## config.mk

```make
export PLATFORM = asap7
export DESIGN_NAME = mm_cdr_acq_ctrl
export DESIGN_NICKNAME = d
export VERILOG_FILES = /design/src/rtl/mm_cdr_acq_pkg.sv /design/src/rtl/mm_cdr_lock_det.sv /design/src/rtl/mm_cdr_acq_ctrl.sv
export SDC_FILE = /design/constraint.sdc
export NUM_CORES = 1
export LEC_CHECK = 0
export BUFFER_PORTS_ARGS = -buffer_cell BUFx2_ASAP7_75t_R
export CAP_MARGIN = 0
export CORE_MARGIN = 1.2
export CORE_UTILIZATION = 54
export CORNER = TC
export DETAILED_ROUTE_END_ITERATION = 10
export GPL_TIMING_DRIVEN = 0
export MAX_ROUTING_LAYER = M5
export PLACE_DENSITY = 0.9
export SETUP_SLACK_MARGIN = 30.0
export SKIP_CTS_REPAIR_TIMING = 1
export SLEW_MARGIN = 30
export SYNTH_ARGS = -nofsm -noshare
export SYNTH_HDL_FRONTEND = slang
export SYNTH_SLANG_ARGS = --single-unit
```

## constraint.sdc

```tcl
# times in ps, capacitances in fF
create_clock -name clk -period 650 [get_ports clk]
set_input_delay 195 -clock clk [delete_from_list [all_inputs] [get_ports clk]]
set_output_delay 195 -clock clk [all_outputs]
set_load 1 [all_outputs]
```

## src/rtl/mm_cdr_acq_pkg.sv

```systemverilog
// Shared types and default widths for the Mueller-Muller CDR acquisition sequencer.
// The optional relock-on-loss behaviour is selected in the top by MM_CDR_ACQ_RELOCK_EN.
package mm_cdr_acq_pkg;

  localparam int GAIN_W_DEF  = 5;
  localparam int PHASE_W_DEF = 10;
  localparam int DWELL_W_DEF = 16;
  localparam int LOCK_W_DEF  = 12;

  // Encodings are visible on the debug readback port, so they are pinned explicitly.
  typedef enum logic [2:0] {
    IDLE      = 3'd0,
    PHASE_ACQ = 3'd1,
    FREQ_ACQ  = 3'd2,
    GEAR      = 3'd3,
    TRACK     = 3'd4
  } acq_state_e;

endpackage

```

## src/rtl/mm_cdr_lock_det.sv

```systemverilog
// Lock detector for the CDR phase estimate: modulo phase step against a reference,
// window compare, saturating qualification counter, lock flag and loss-of-lock pulse.
module mm_cdr_lock_det
  import mm_cdr_acq_pkg::*;
#(
  parameter int PHASE_W = PHASE_W_DEF,
  parameter int LOCK_W  = LOCK_W_DEF
) (
  input  logic               clk,
  input  logic               rst,
  input  logic               active,
  input  logic               clear,
  input  logic [PHASE_W-1:0] phase_est,
  input  logic [PHASE_W-2:0] lock_window,
  input  logic [LOCK_W-1:0]  lock_target,
  output logic               locked,
  output logic               lol,
  output logic               loss
);

  logic [PHASE_W-1:0] phase_ref;
  logic [PHASE_W-1:0] step;
  logic [PHASE_W-1:0] step_mag;
  logic [LOCK_W-1:0]  lock_cnt;
  logic [LOCK_W-1:0]  cnt_next;
  logic               in_window;

  // Wrapping subtraction makes a PI-code rollover look like a small step.
  assign step     = phase_est - phase_ref;
  assign step_mag = step[PHASE_W-1] ? (~step + PHASE_W'(1)) : step;
  assign in_window = (step_mag <= {1'b0, lock_window});

  assign cnt_next = (lock_cnt >= lock_target) ? lock_target : lock_cnt + LOCK_W'(1);

  // Loss is only a real event while qualifying in TRACK and not being torn down.
  assign loss = active && !clear && !in_window && locked;

  // NOTE: every register here uses <= so all updates see pre-edge values, like the hardware.
  always_ff @(posedge clk) begin
    if (rst) begin
      phase_ref <= '0;
      lock_cnt  <= '0;
      locked    <= 1'b0;
      lol       <= 1'b0;
    end else if (clear || !active) begin
      // Reference follows the estimate until TRACK, so it holds the entry value.
      phase_ref <= phase_est;
      lock_cnt  <= '0;
      locked    <= 1'b0;
      lol       <= 1'b0;
    end else if (in_window) begin
      lock_cnt <= cnt_next;
      if (cnt_next == lock_target) begin
        locked <= 1'b1;
      end
      lol <= 1'b0;
    end else begin
      phase_ref <= phase_est;
      lock_cnt  <= '0;
      locked    <= 1'b0;
      lol       <= locked;
    end
  end

endmodule

```

## src/rtl/mm_cdr_acq_ctrl.sv

```systemverilog
// Acquisition and gain-scheduling sequencer for the Mueller-Muller CDR loop.
// Define MM_CDR_ACQ_RELOCK_EN to restart acquisition automatically on loss of lock.
module mm_cdr_acq_ctrl
  import mm_cdr_acq_pkg::*;
#(
  parameter int GAIN_W  = GAIN_W_DEF,
  parameter int PHASE_W = PHASE_W_DEF,
  parameter int DWELL_W = DWELL_W_DEF,
  parameter int LOCK_W  = LOCK_W_DEF
) (
  input  logic               clk,
  input  logic               rst,
  input  logic               en,
  input  logic [GAIN_W-1:0]  kp_acq,
  input  logic [GAIN_W-1:0]  ki_acq,
  input  logic [GAIN_W-1:0]  kp_trk,
  input  logic [GAIN_W-1:0]  ki_trk,
  input  logic [DWELL_W-1:0] dwell_cycles,
  input  logic [PHASE_W-2:0] lock_window,
  input  logic [LOCK_W-1:0]  lock_target,
  input  logic [PHASE_W-1:0] phase_est,
  output logic [GAIN_W-1:0]  kp,
  output logic [GAIN_W-1:0]  ki,
  output logic               en_freq_est,
  output logic               en_clamp,
  output logic               locked,
  output logic               lol,
  output logic [2:0]         state
);

`ifdef MM_CDR_ACQ_RELOCK_EN
  localparam bit RELOCK = 1'b1;
`else
  localparam bit RELOCK = 1'b0;
`endif

  acq_state_e         state_q, state_d;
  logic [GAIN_W-1:0]  kp_q, kp_d;
  logic [GAIN_W-1:0]  ki_q, ki_d;
  logic               frq_q, frq_d;
  logic               clamp_q, clamp_d;
  logic [DWELL_W-1:0] dwell_q, dwell_d;
  logic [DWELL_W-1:0] dwell_load;
  logic               dwell_exp;
  logic               loss_evt;

  // A zero dwell setting behaves as a one-cycle dwell.
  assign dwell_load = (dwell_cycles == '0) ? '0 : dwell_cycles - DWELL_W'(1);
  assign dwell_exp  = (dwell_q == '0);

  // NOTE: every output of this block gets a default first, so no path can infer a latch.
  always_comb begin
    state_d = state_q;
    kp_d    = kp_q;
    ki_d    = ki_q;
    frq_d   = frq_q;
    clamp_d = clamp_q;
    dwell_d = dwell_q;

    if (!en) begin
      state_d = IDLE;
      kp_d    = '0;
      ki_d    = '0;
      frq_d   = 1'b0;
      clamp_d = 1'b0;
      dwell_d = '0;
    end else begin
      unique case (state_q)
        IDLE: begin
          state_d = PHASE_ACQ;
          kp_d    = kp_acq;
          ki_d    = '0;
          frq_d   = 1'b0;
          clamp_d = 1'b1;
          dwell_d = dwell_load;
        end
        PHASE_ACQ: begin
          if (dwell_exp) begin
            state_d = FREQ_ACQ;
            ki_d    = ki_acq;
            frq_d   = 1'b1;
            clamp_d = 1'b1;
            dwell_d = dwell_load;
          end else begin
            dwell_d = dwell_q - DWELL_W'(1);
          end
        end
        FREQ_ACQ: begin
          if (dwell_exp) begin
            state_d = GEAR;
            // Gains below target jump straight to it; the schedule only steps down.
            if (kp_q < kp_trk) kp_d = kp_trk;
            if (ki_q < ki_trk) ki_d = ki_trk;
            dwell_d = dwell_load;
          end else begin
            dwell_d = dwell_q - DWELL_W'(1);
          end
        end
        GEAR: begin
          if (dwell_exp) begin
            if (kp_q == kp_trk && ki_q == ki_trk) begin
              state_d = TRACK;
              frq_d   = 1'b1;
              clamp_d = 1'b0;
            end else begin
              kp_d = (kp_q > kp_trk) ? kp_q - GAIN_W'(1) : kp_trk;
              ki_d = (ki_q > ki_trk) ? ki_q - GAIN_W'(1) : ki_trk;
            end
            dwell_d = dwell_load;
          end else begin
            dwell_d = dwell_q - DWELL_W'(1);
          end
        end
        TRACK: begin
          kp_d = kp_trk;
          ki_d = ki_trk;
          if (RELOCK && loss_evt) begin
            state_d = PHASE_ACQ;
            kp_d    = kp_acq;
            ki_d    = '0;
            frq_d   = 1'b0;
            clamp_d = 1'b1;
            dwell_d = dwell_load;
          end
        end
        default: begin
          state_d = IDLE;
          kp_d    = '0;
          ki_d    = '0;
          frq_d   = 1'b0;
          clamp_d = 1'b0;
          dwell_d = '0;
        end
      endcase
    end
  end

  always_ff @(posedge clk) begin
    if (rst) begin
      state_q <= IDLE;
      kp_q    <= '0;
      ki_q    <= '0;
      frq_q   <= 1'b0;
      clamp_q <= 1'b0;
      dwell_q <= '0;
    end else begin
      state_q <= state_d;
      kp_q    <= kp_d;
      ki_q    <= ki_d;
      frq_q   <= frq_d;
      clamp_q <= clamp_d;
      dwell_q <= dwell_d;
    end
  end

  // Disabling tears down TRACK without flagging it as a loss of lock.
  mm_cdr_lock_det #(
    .PHASE_W (PHASE_W),
    .LOCK_W  (LOCK_W)
  ) u_lock_det (
    .clk         (clk),
    .rst         (rst),
    .active      (state_q == TRACK),
    .clear       (!en),
    .phase_est   (phase_est),
    .lock_window (lock_window),
    .lock_target (lock_target),
    .locked      (locked),
    .lol         (lol),
    .loss        (loss_evt)
  );

  assign kp          = kp_q;
  assign ki          = ki_q;
  assign en_freq_est = frq_q;
  assign en_clamp    = clamp_q;
  assign state       = state_q;

endmodule

```

**Word-level counts from Yosys, hierarchy flattened**

Cells that the tools add are included.

- Bits in registers: 55
- Latch bits: 0
- Memory bits (writable): 0
- Bits in read-only memories: 0
- Input bits: 70
- Output and inout port bits: 17
- Logic and storage cells: 92
- Memories: 0

- Add/subtract/negate cells: 7
- $mul: 0
- Div/mod/pow operators: 0
- $lt $le $gt $ge: 6
- Eq/ne operators: 15
- Shift operators: 0
- Muxes and demuxes: 32
- Bitwise gates (word level): 6
- Reduce and logical (&&, ||, !) cells: 16

Operators by type and width:

| kind | number |
|---|---|
| $mux 5 | 11 |
| $pmux 16 s3 | 1 |
| $logic_not 16->1 | 2 |
| $mux 16 | 2 |
| $sub 16x1->16 const B | 2 |
| $mux 10 | 3 |
| $pmux 5 s5 | 1 |
| $pmux 5 s4 | 1 |
| $ne 2x2->1 const B | 8 |
| $pmux 3 s5 | 1 |
| $reduce_and 5->1 | 3 |
| $add 12x1->12 const B | 1 |
| $eq 12x12->1 | 1 |
| $ge 12x12->1 | 1 |
| $mux 12 | 1 |
| $mux 3 | 4 |
| $add 10x1->10 const B | 1 |
| $eq 5x5->1 | 2 |
| $gt 5x5->1 | 2 |
| $le 10x9->1 | 1 |
| $lt 5x5->1 | 2 |
| $not 10->10 | 1 |
| $sub 10x10->10 | 1 |
| $sub 5x1->5 const B | 2 |
| 14 further kinds | 27 |

**Logic depth before layout (Yosys ltp)**

Gate-level depths: netlist (run 1).

- Word-level depth: 7
- Gate-level depth with buffers: 16

**Modules after synthesis**

A second synthesis (run 1) with hierarchy kept.

- Cell total of the unflattened synthesis: 763
- Area, all modules: 91.344 µm²

By module, submodules not included:

| module | times used | cells an instance | area each (µm²) | seq. area each (µm²) |
|---|---|---|---|---|
| mm_cdr_lock_det | 1 | 415 | 48.887 | 6.998 |
| mm_cdr_acq_ctrl | 1 | 348 | 42.457 | 9.040 |

**Worst setup path after synthesis (run 1)**

Ideal clock, no wire load.

- Path kind: input to register
- Start: input phase_est[0]
- End: register u_lock_det.lock_cnt[10]
- Setup time: 20.3 ps
- Arrival: 674.2 ps
- Required time: 629.7 ps
- Slack: -44.5 ps
- Cell stages on the path: 15
- Cells stage by stage: BUFx2 -> OR2x2 -> FAx1 -> XNOR2x2 -> XNOR2x2 -> AND2x2 -> AND4x1 -> AND4x1 -> OR3x1 -> AO21x1 -> AND5x1 -> AND5x1 -> AO21x2 -> BUFx3 -> AND3x1

- Cells in the longest elaborated chain, start to end: 7

Ends and longest elaborated chain:

| element | RTL line | source |
|---|---|---|
| start: declaration | mm_cdr_acq_ctrl.sv:21 | `input logic [PHASE_W-1:0] phase_est,` |
| $sub 10x10->10 (*) | mm_cdr_lock_det.sv:29 | `assign step = phase_est - phase_ref;` |
| $not 10->10 | mm_cdr_lock_det.sv:30 | `assign step_mag = step[PHASE_W-1] ? (~step + PHASE_W'(1)) : step;` |
| $add 10x1->10 | mm_cdr_lock_det.sv:30 |  |
| $mux 10 (*) | mm_cdr_lock_det.sv:30 |  |
| $le 10x9->1 (*) | mm_cdr_lock_det.sv:31 | `assign in_window = (step_mag <= {1'b0, lock_window});` |
| $not 1->1 (no line) (*) | n/a |  |
| $reduce_or 3->1 (no line) (*) | n/a |  |
| end signal: assignment | mm_cdr_lock_det.sv:52 | `lock_cnt <= cnt_next;` |
| end: declaration | mm_cdr_lock_det.sv:24 | `logic [LOCK_W-1:0] lock_cnt;` |

Mark *: on every way between the ends. The rest lies on a longest branch, timed or not.
A chain may end at the register's enable or synchronous reset.

**Worst setup path after layout (run 1)**

- Start: input phase_est[0]
- End: register u_lock_det.lock_cnt[6]

Same word-level chain as after synthesis.

==> summary.md, run 1 <==
| Metric | Value |
|---|---|
| Drt initial violations | 240 |
| Largest net degree at the start of global routing | 16 |
| Reg-to-reg slack, setup | around 89 ps |
| Commonest non-fill, non-tap cell in the layout | BUFx2 |
| Final Non-Filler Cells | approximately 930 |
| Die ar. | between 200 and 250 um2 |
| Ant. Diodes | 0 |
| CTS tree | built |
| First-pass iteration count of the detailed router | 5 |
| Worst setup EP type | flop |
| FF-to-FF Start | u_lock_det.phase_ref[0] |
| Total gr overflow | 0 |
| Net count after synthesis | 805 |
| Type of the worst min-delay path | flop to flop |
| Nets@finish | 904 |
| Max Cap Viol | 0 |
| Lkg Pwr | 85.8 nW |
| Via Count | 7336 |
| Clk slew on worst S/H paths | 30 ps |
| Setup TNS | 0 ps |
| Worst skew pair latency | 61 ps |
| WL per Instance | ~2.0 um |
| DRC viols | 0 |
| # setup viols final | 0 |
| Yosys top cell area share | 0.182 |
| RSZ-0062 raised after global routing | true |
| Top cells by area, synth | DFFHQNx1 (18%), XNOR2x2 (9.3%), AO21x1 (7.0%), AOI211x1 (4.6%), OA211x2 (4.5%) |
| Avg Inst Size Synth | 0.120 um2 |
| First-pass GRT wire length | 2960 um |
| Post-synth ARST share | 0 |
| Setup CP Type | primary input to flop |
| Seq cells post-synth | 55 |
| CTS sink cnt | 55 |
| H-tree depth | 2 |
| GP Congestion | 0.670 |
| Effective utilization at floorplan | 0.560 |
| R2R Path End | u_lock_det.lock_cnt[6] |
| Placed cell count | 907 |
| Setup Skew | 3.89 ps |
| Worst Tran Pin Value | 126 ps |
| Period minus WS final | 619 ps |
| Vias in the first global route | ~6500 |
| PwrDens | around 3200 nW/um2 |
| Startpoint types | primary input |
| Req. time, crit path | 699 ps |
| Core Rows | 46 |
| Avg Vias per Cell | 7.93 |
| Most frequent cells in the layout | BUFx2 (111), AO21x1 (70), INVx1 (57) |
| Synth unique cells | 41 |
| Yosys Warn Count | 1 |
| Worst setup path start | phase_est[0] |
| WL final | 1860 um |
| Max Buffers Root-to-Sink | 2 |
| DP Wirelength | 1450 um |
| Status | completed |
| Synth Flop Type | DFFHQNx1 |
| Number of buffers created by CTS | 5 |
| IO Count | between 80 and 90 |
| CP arrival | 668 ps |
| Worst vdd ir | approximately 0.0010 V |
| Final hold violations | 0 |
| Area leader, netlist | DFFHQNx1 |
| Routed Antenna Nets | 0 |
| Die H | roughly 15 um |
| Max-slew violation count | 0 |
| CP Capture Point | u_lock_det.lock_cnt[6] |
| Root Buffer | BUFx4 |
| Floorplan core area | 158 um2 |
| Die width | approximately 15 um |
| Share of cells above drive strength 1 | 0.455 |
| Area of the mapped netlist | 88.2 um2 |
| Achievable Freq | 1.62 GHz |
| Final Cycle Share | 0.952 |
| Gate Count Post-Synth | ~730 |
| GR Util All Layers | 0.124 |
| Post-synthesis sequential area ratio | 0.182 |
| Crit-path max FO | 10 |
| Relative slew slack | 0.605 |
| Area delta synth->final | 12.3% |
| Port Buffers | 81 |
| FF-to-FF path depth | 16 |
[cells by family after synthesis]
kind of cell               count (synthesis)  synth area share
DFF                                       55             0.182
xor gates and xnor gates                  70             0.128
and+or+nand+nor                          233             0.240
AOI/OAI and AO/OA                        269             0.369
buffers and inverters                     97            0.0656
adders and majority gates                 10            0.0157
[report_power, final]
group	switching [mW]	total [mW]	internal, mW
clock	0.0319	0.0482	0.0163
combinational	0.0749	0.161	0.0862
sequential	0.00503	0.109	0.104
total	0.112	0.319	0.207
[registers in the layout, summed over array words and instances (netlist names)]
| register | cells |
|---|---|
| en_clamp | 1 |
| u_lock_det.locked | 1 |
| u_lock_det.lol | 1 |
| u_lock_det.lock_cnt | 12 |
| dwell_q | 16 |
| kp | 5 |
| ki | 5 |
| u_lock_det.phase_ref | 10 |
| en_freq_est | 1 |
| state | 3 |
[per-layer routing]
metal	routed length, um	part of all wire	vias up	track usage
M6	0	0	0	-
M2	703	0.38	3909	0.217
M4	186	0.10	45	0.0220
M1	-	-	2906	-
M7	0	0	-	-
M5	50	0.027	0	0.0199
M3	920	0.49	476	0.199
[Yosys cell counts, types with 12 or more instances]
library cell and instances:
AO21x1 71, INVx1 57, DFFHQNx1 55, XNOR2x2 51, AND2x2 43, NAND2x1 39, AND3x1 38, OA21x2 35
OA211x2 34, BUFx2 30, OR3x1 27, OR2x2 25, NOR2x1 24, AOI211x1 23, AO32x1 22, XOR2x2 17
AO221x1 15, AO22x1 15, AND4x1 14, OAI21x1 13, AOI21x1 12, OR4x1 12
[final cells by class]
type	count	area (um2)
Clock buffer	6	0.583
Clock inverter	1	0.0729
Sequential cell	55	16.0
Buffer	40	3.60
Tap cell	92	2.68
Multi-Input combinational cell	582	66.5
Timing Repair Buffer	92	6.98
Inverter	57	2.49
Fill cell	822	58.6
[how the worst min path moves through the flow]
| stage | from | endpoint | slack, ps | cells past startpoint |
|---|---|---|---|---|
| CTS | u_lock_det.locked | u_lock_det.lol | 63 | 2 |
| detailed placement | u_lock_det.locked | u_lock_det.lol | 66 | 2 |
| finish | u_lock_det.locked | u_lock_det.lol | 61 | 2 |
| floorplan | u_lock_det.locked | u_lock_det.lol | 63 | 2 |
| global route | u_lock_det.locked | u_lock_det.lol | 64 | 2 |
| global placement | u_lock_det.locked | u_lock_det.lol | 66 | 2 |
[worst max-delay path, cell delays in order]
cell	delay [ps]
BUFx12f	13
OR2x2	23
FAx1	34
XNOR2x2	45
XNOR2x2	32
BUFx6f	21
XNOR2x2	35
OA21x2	24
AO21x1	24
AO31x2	19
OR4x1	41
AOI211x1	21
AND5x1	49
AO21x2	32
BUFx6f	27
AND3x1	26
[per-stage QoR]
stage / util / setup WS [ps] / power [mW] / hold slack, ps / instance area, um2
finish: 0.628 / 31.0 / 0.319 / 61.4 / 99.0
global route: 0.628 / 21.7 / 0.329 / 64.4 / 99.0
CTS: 0.621 / 9.85 / 0.316 / 63.3 / 97.8
detailed placement: 0.616 / -55.7 / 0.271 / 66.2 / 97.2
global placement: 0.616 / -47.0 / 0.270 / 66.0 / 97.2
floorplan: - / -22.0 / 0.246 / 63.5 / 88.6
No activity file was read; power rests on OpenSTA's default activity.
==> inputs of run 2 (changes only) <==
Settings changed: MAX_ROUTING_LAYER M5 to unset.
==> summary.md, run 2 (same netlist as run 1, synthesis figures left out) <==
| Metric | Value |
|---|---|
| CTS sink cnt | 55 (unchanged) |
| Worst Tran Pin Value | 126 ps (-0.00125 ps) |
| Drt initial violations | 236 (-1.7%) |
| Routed Antenna Nets | 0 (unchanged) |
| Reg-to-reg slack, setup | 91 ps (+2 ps) |
| CP arrival | 664 ps (-3 ps) |
| Status | completed |
| FF-to-FF Start | u_lock_det.phase_ref[0] |
| Root Buffer | BUFx4 |
| CTS tree | built |
| DRT M2 WL | 672 um (-4.4%) |
| CP Capture Point | u_lock_det.phase_ref[0] |
| R2R Path End | u_lock_det.lock_cnt[10] |
| PwrDens | 3220 nW/um2 (about the same) |
| Via Count | 7419 (+1.1%) |
| Ant. Diodes | 0 (unchanged) |
| Lkg Pwr | 85.8 nW (unchanged) |
| Placed inst area | 97.2 um2 (unchanged) |
| Die width | 15.2 um (unchanged) |
| Setup TNS | 0 ps (unchanged) |
| Floorplan core area | 158 um2 (unchanged) |
| Max Buffers Root-to-Sink | 2 (unchanged) |
| Achievable Freq | 1.62 GHz (+0.17%) |
| Area delta synth->final | 12.3% (unchanged) |
| Effective utilization at floorplan | 0.560 (unchanged) |
| WL per Instance | 2.02 um (+0.16%) |
| DRC viols | 0 (unchanged) |
| Port Buffers | 81 (unchanged) |
| GR Util All Layers | 0.0950 (-0.0286) |
| Type of the worst min-delay path | flop to flop |
| Period minus WS final | 618 ps (-1.07 ps) |
| WL final | 1860 um (+0.16%) |
| IO Count | 87 (unchanged) |
| Post-route cell area | 99.0 um2 (unchanged) |
| GP Congestion | 0.606 (-9.6%) |
| Die H | 15.2 um (unchanged) |
| Final hold violations | 0 (unchanged) |
| Top reg by flops | dwell_q |
| Die ar. | 230 um2 (unchanged) |
| Biggest regs | dwell_q (16), u_lock_det.lock_cnt (12), u_lock_det.phase_ref (10) |
| Startpoint types | primary input |
| Final Cycle Share | 0.951 (-0.00165) |
| Clk slew on worst S/H paths | 30 ps (about the same) |
| Largest net degree at the start of global routing | 16 (unchanged) |
| RSZ-0062 raised after global routing | true |
| Avg Vias per Cell | 8.02 (+1.1%) |
| Worst setup path start | phase_est[0] |
| Nets@finish | 904 (unchanged) |
| Setup Skew | 3.93 ps (+0.0364 ps) |
| FF-to-FF path depth | 16 (unchanged) |
| Max FFs per register | 16 (unchanged) |
| Share of cells above drive strength 1 | 0.455 (unchanged) |
| Worst vdd ir | 0.00104 V (+0.47%) |
| First-pass GRT wire length | 2950 um (-0.30%) |
| Commonest non-fill, non-tap cell in the layout | BUFx2 |
| Number of buffers created by CTS | 5 (unchanged) |
| Reg area | 16.0 um2 (unchanged) |
| M3 wire len | 919 um (-0.11%) |
| # setup viols final | 0 (unchanged) |
| M4 wire len | 219 um (+18%) |
| Total gr overflow | 0 (unchanged) |
| Hold_ws | 61.9 ps (+0.467 ps) |
| First-pass iteration count of the detailed router | 4 (-1) |
| Fill count | 822 (unchanged) |
| Worst skew pair latency | 60 ps (about the same) |
| Worst setup EP type | flop |
| Core Rows | 46 (unchanged) |
| Max-slew violation count | 0 (unchanged) |
| H-tree depth | 2 (unchanged) |
| DP Wirelength | 1450 um (unchanged) |
| Setup CP Type | primary input to flop |
| Most frequent cells in the layout | BUFx2 (111), AO21x1 (70), INVx1 (57) |
| Max Cap Viol | 0 (unchanged) |
| Req. time, crit path | 696 ps (-2 ps) |
| Relative slew slack | 0.605 (about the same) |
| Crit-path max FO | 6 (-4) |
| Multi-input gate area | 66.5 um2 (unchanged) |
| Vias in the first global route | 6556 (+0.52%) |
## run 2: cell counts in the layout (fill, tap and decap cells not counted)
No cell type changed its count.
## run 2: worst max-delay path, cell delays in order
cell      delay, ps
BUFx12f          13
OR2x2            23
FAx1             34
XNOR2x2          45
XNOR2x2          32
AND2x4           23
AND4x2           40
AND4x2           45
BUFx6f           20
NAND2x1           8
OA211x2          37
AO211x2          25
OA211x2          41
AO21x2           37
BUFx6f           25
AOI211x1         15
## run 2: power by group
part | switching (mW) | internal, mW
logic | 0.0749 | 0.0862
registers | 0.00502 | 0.104
clock network | 0.0319 | 0.0163
total | 0.112 | 0.207
## run 2: cell type report
type / count / share of cell area
multi-input combinational: 582 / 0.672
sequential: 55 / 0.162
timing repair buffer: 92 / 0.0705
buffer: 40 / 0.0364
tap: 92 / 0.0271
inverter: 57 / 0.0252
clock buffer: 6 / 0.00589
clock inverter: 1 / 0.000736
## run 2: how the worst min path moves through the flow
stage / from / end / slack (ps) / cells past startpoint
floorplan: u_lock_det.locked / u_lock_det.lol / 63 / 2
global placement: u_lock_det.locked / u_lock_det.lol / 66 / 2
detailed placement: u_lock_det.locked / u_lock_det.lol / 66 / 2
CTS: u_lock_det.locked / u_lock_det.lol / 63 / 2
global route: u_lock_det.locked / u_lock_det.lol / 64 / 2
finish: u_lock_det.locked / u_lock_det.lol / 62 / 2
## run 2: metal layers
| layer | GRT usage | part of all wire | vias up |
|---|---|---|---|
| M2 | 0.212 | 0.36 | 3939 |
| M1 | - | - | 2906 |
| M4 | 0.0263 | 0.12 | 52 |
| M3 | 0.198 | 0.49 | 522 |
| M6 | 0 | 0 | 0 |
| M7 | 0 | 0 | - |
| M5 | 0.0213 | 0.028 | 0 |
## run 2: metrics by stage
step           power, mW  setup slack [ps]  cells  utilization
2_1_floorplan      0.246             -22.0    734            -
3_3_place_gp       0.270             -46.8    907        0.616
3_5_place_dp       0.271             -55.5    907        0.616
4_1_cts            0.316              9.95    914        0.621
5_1_grt            0.329              21.7    925        0.628
6_report           0.319              32.1    925        0.628
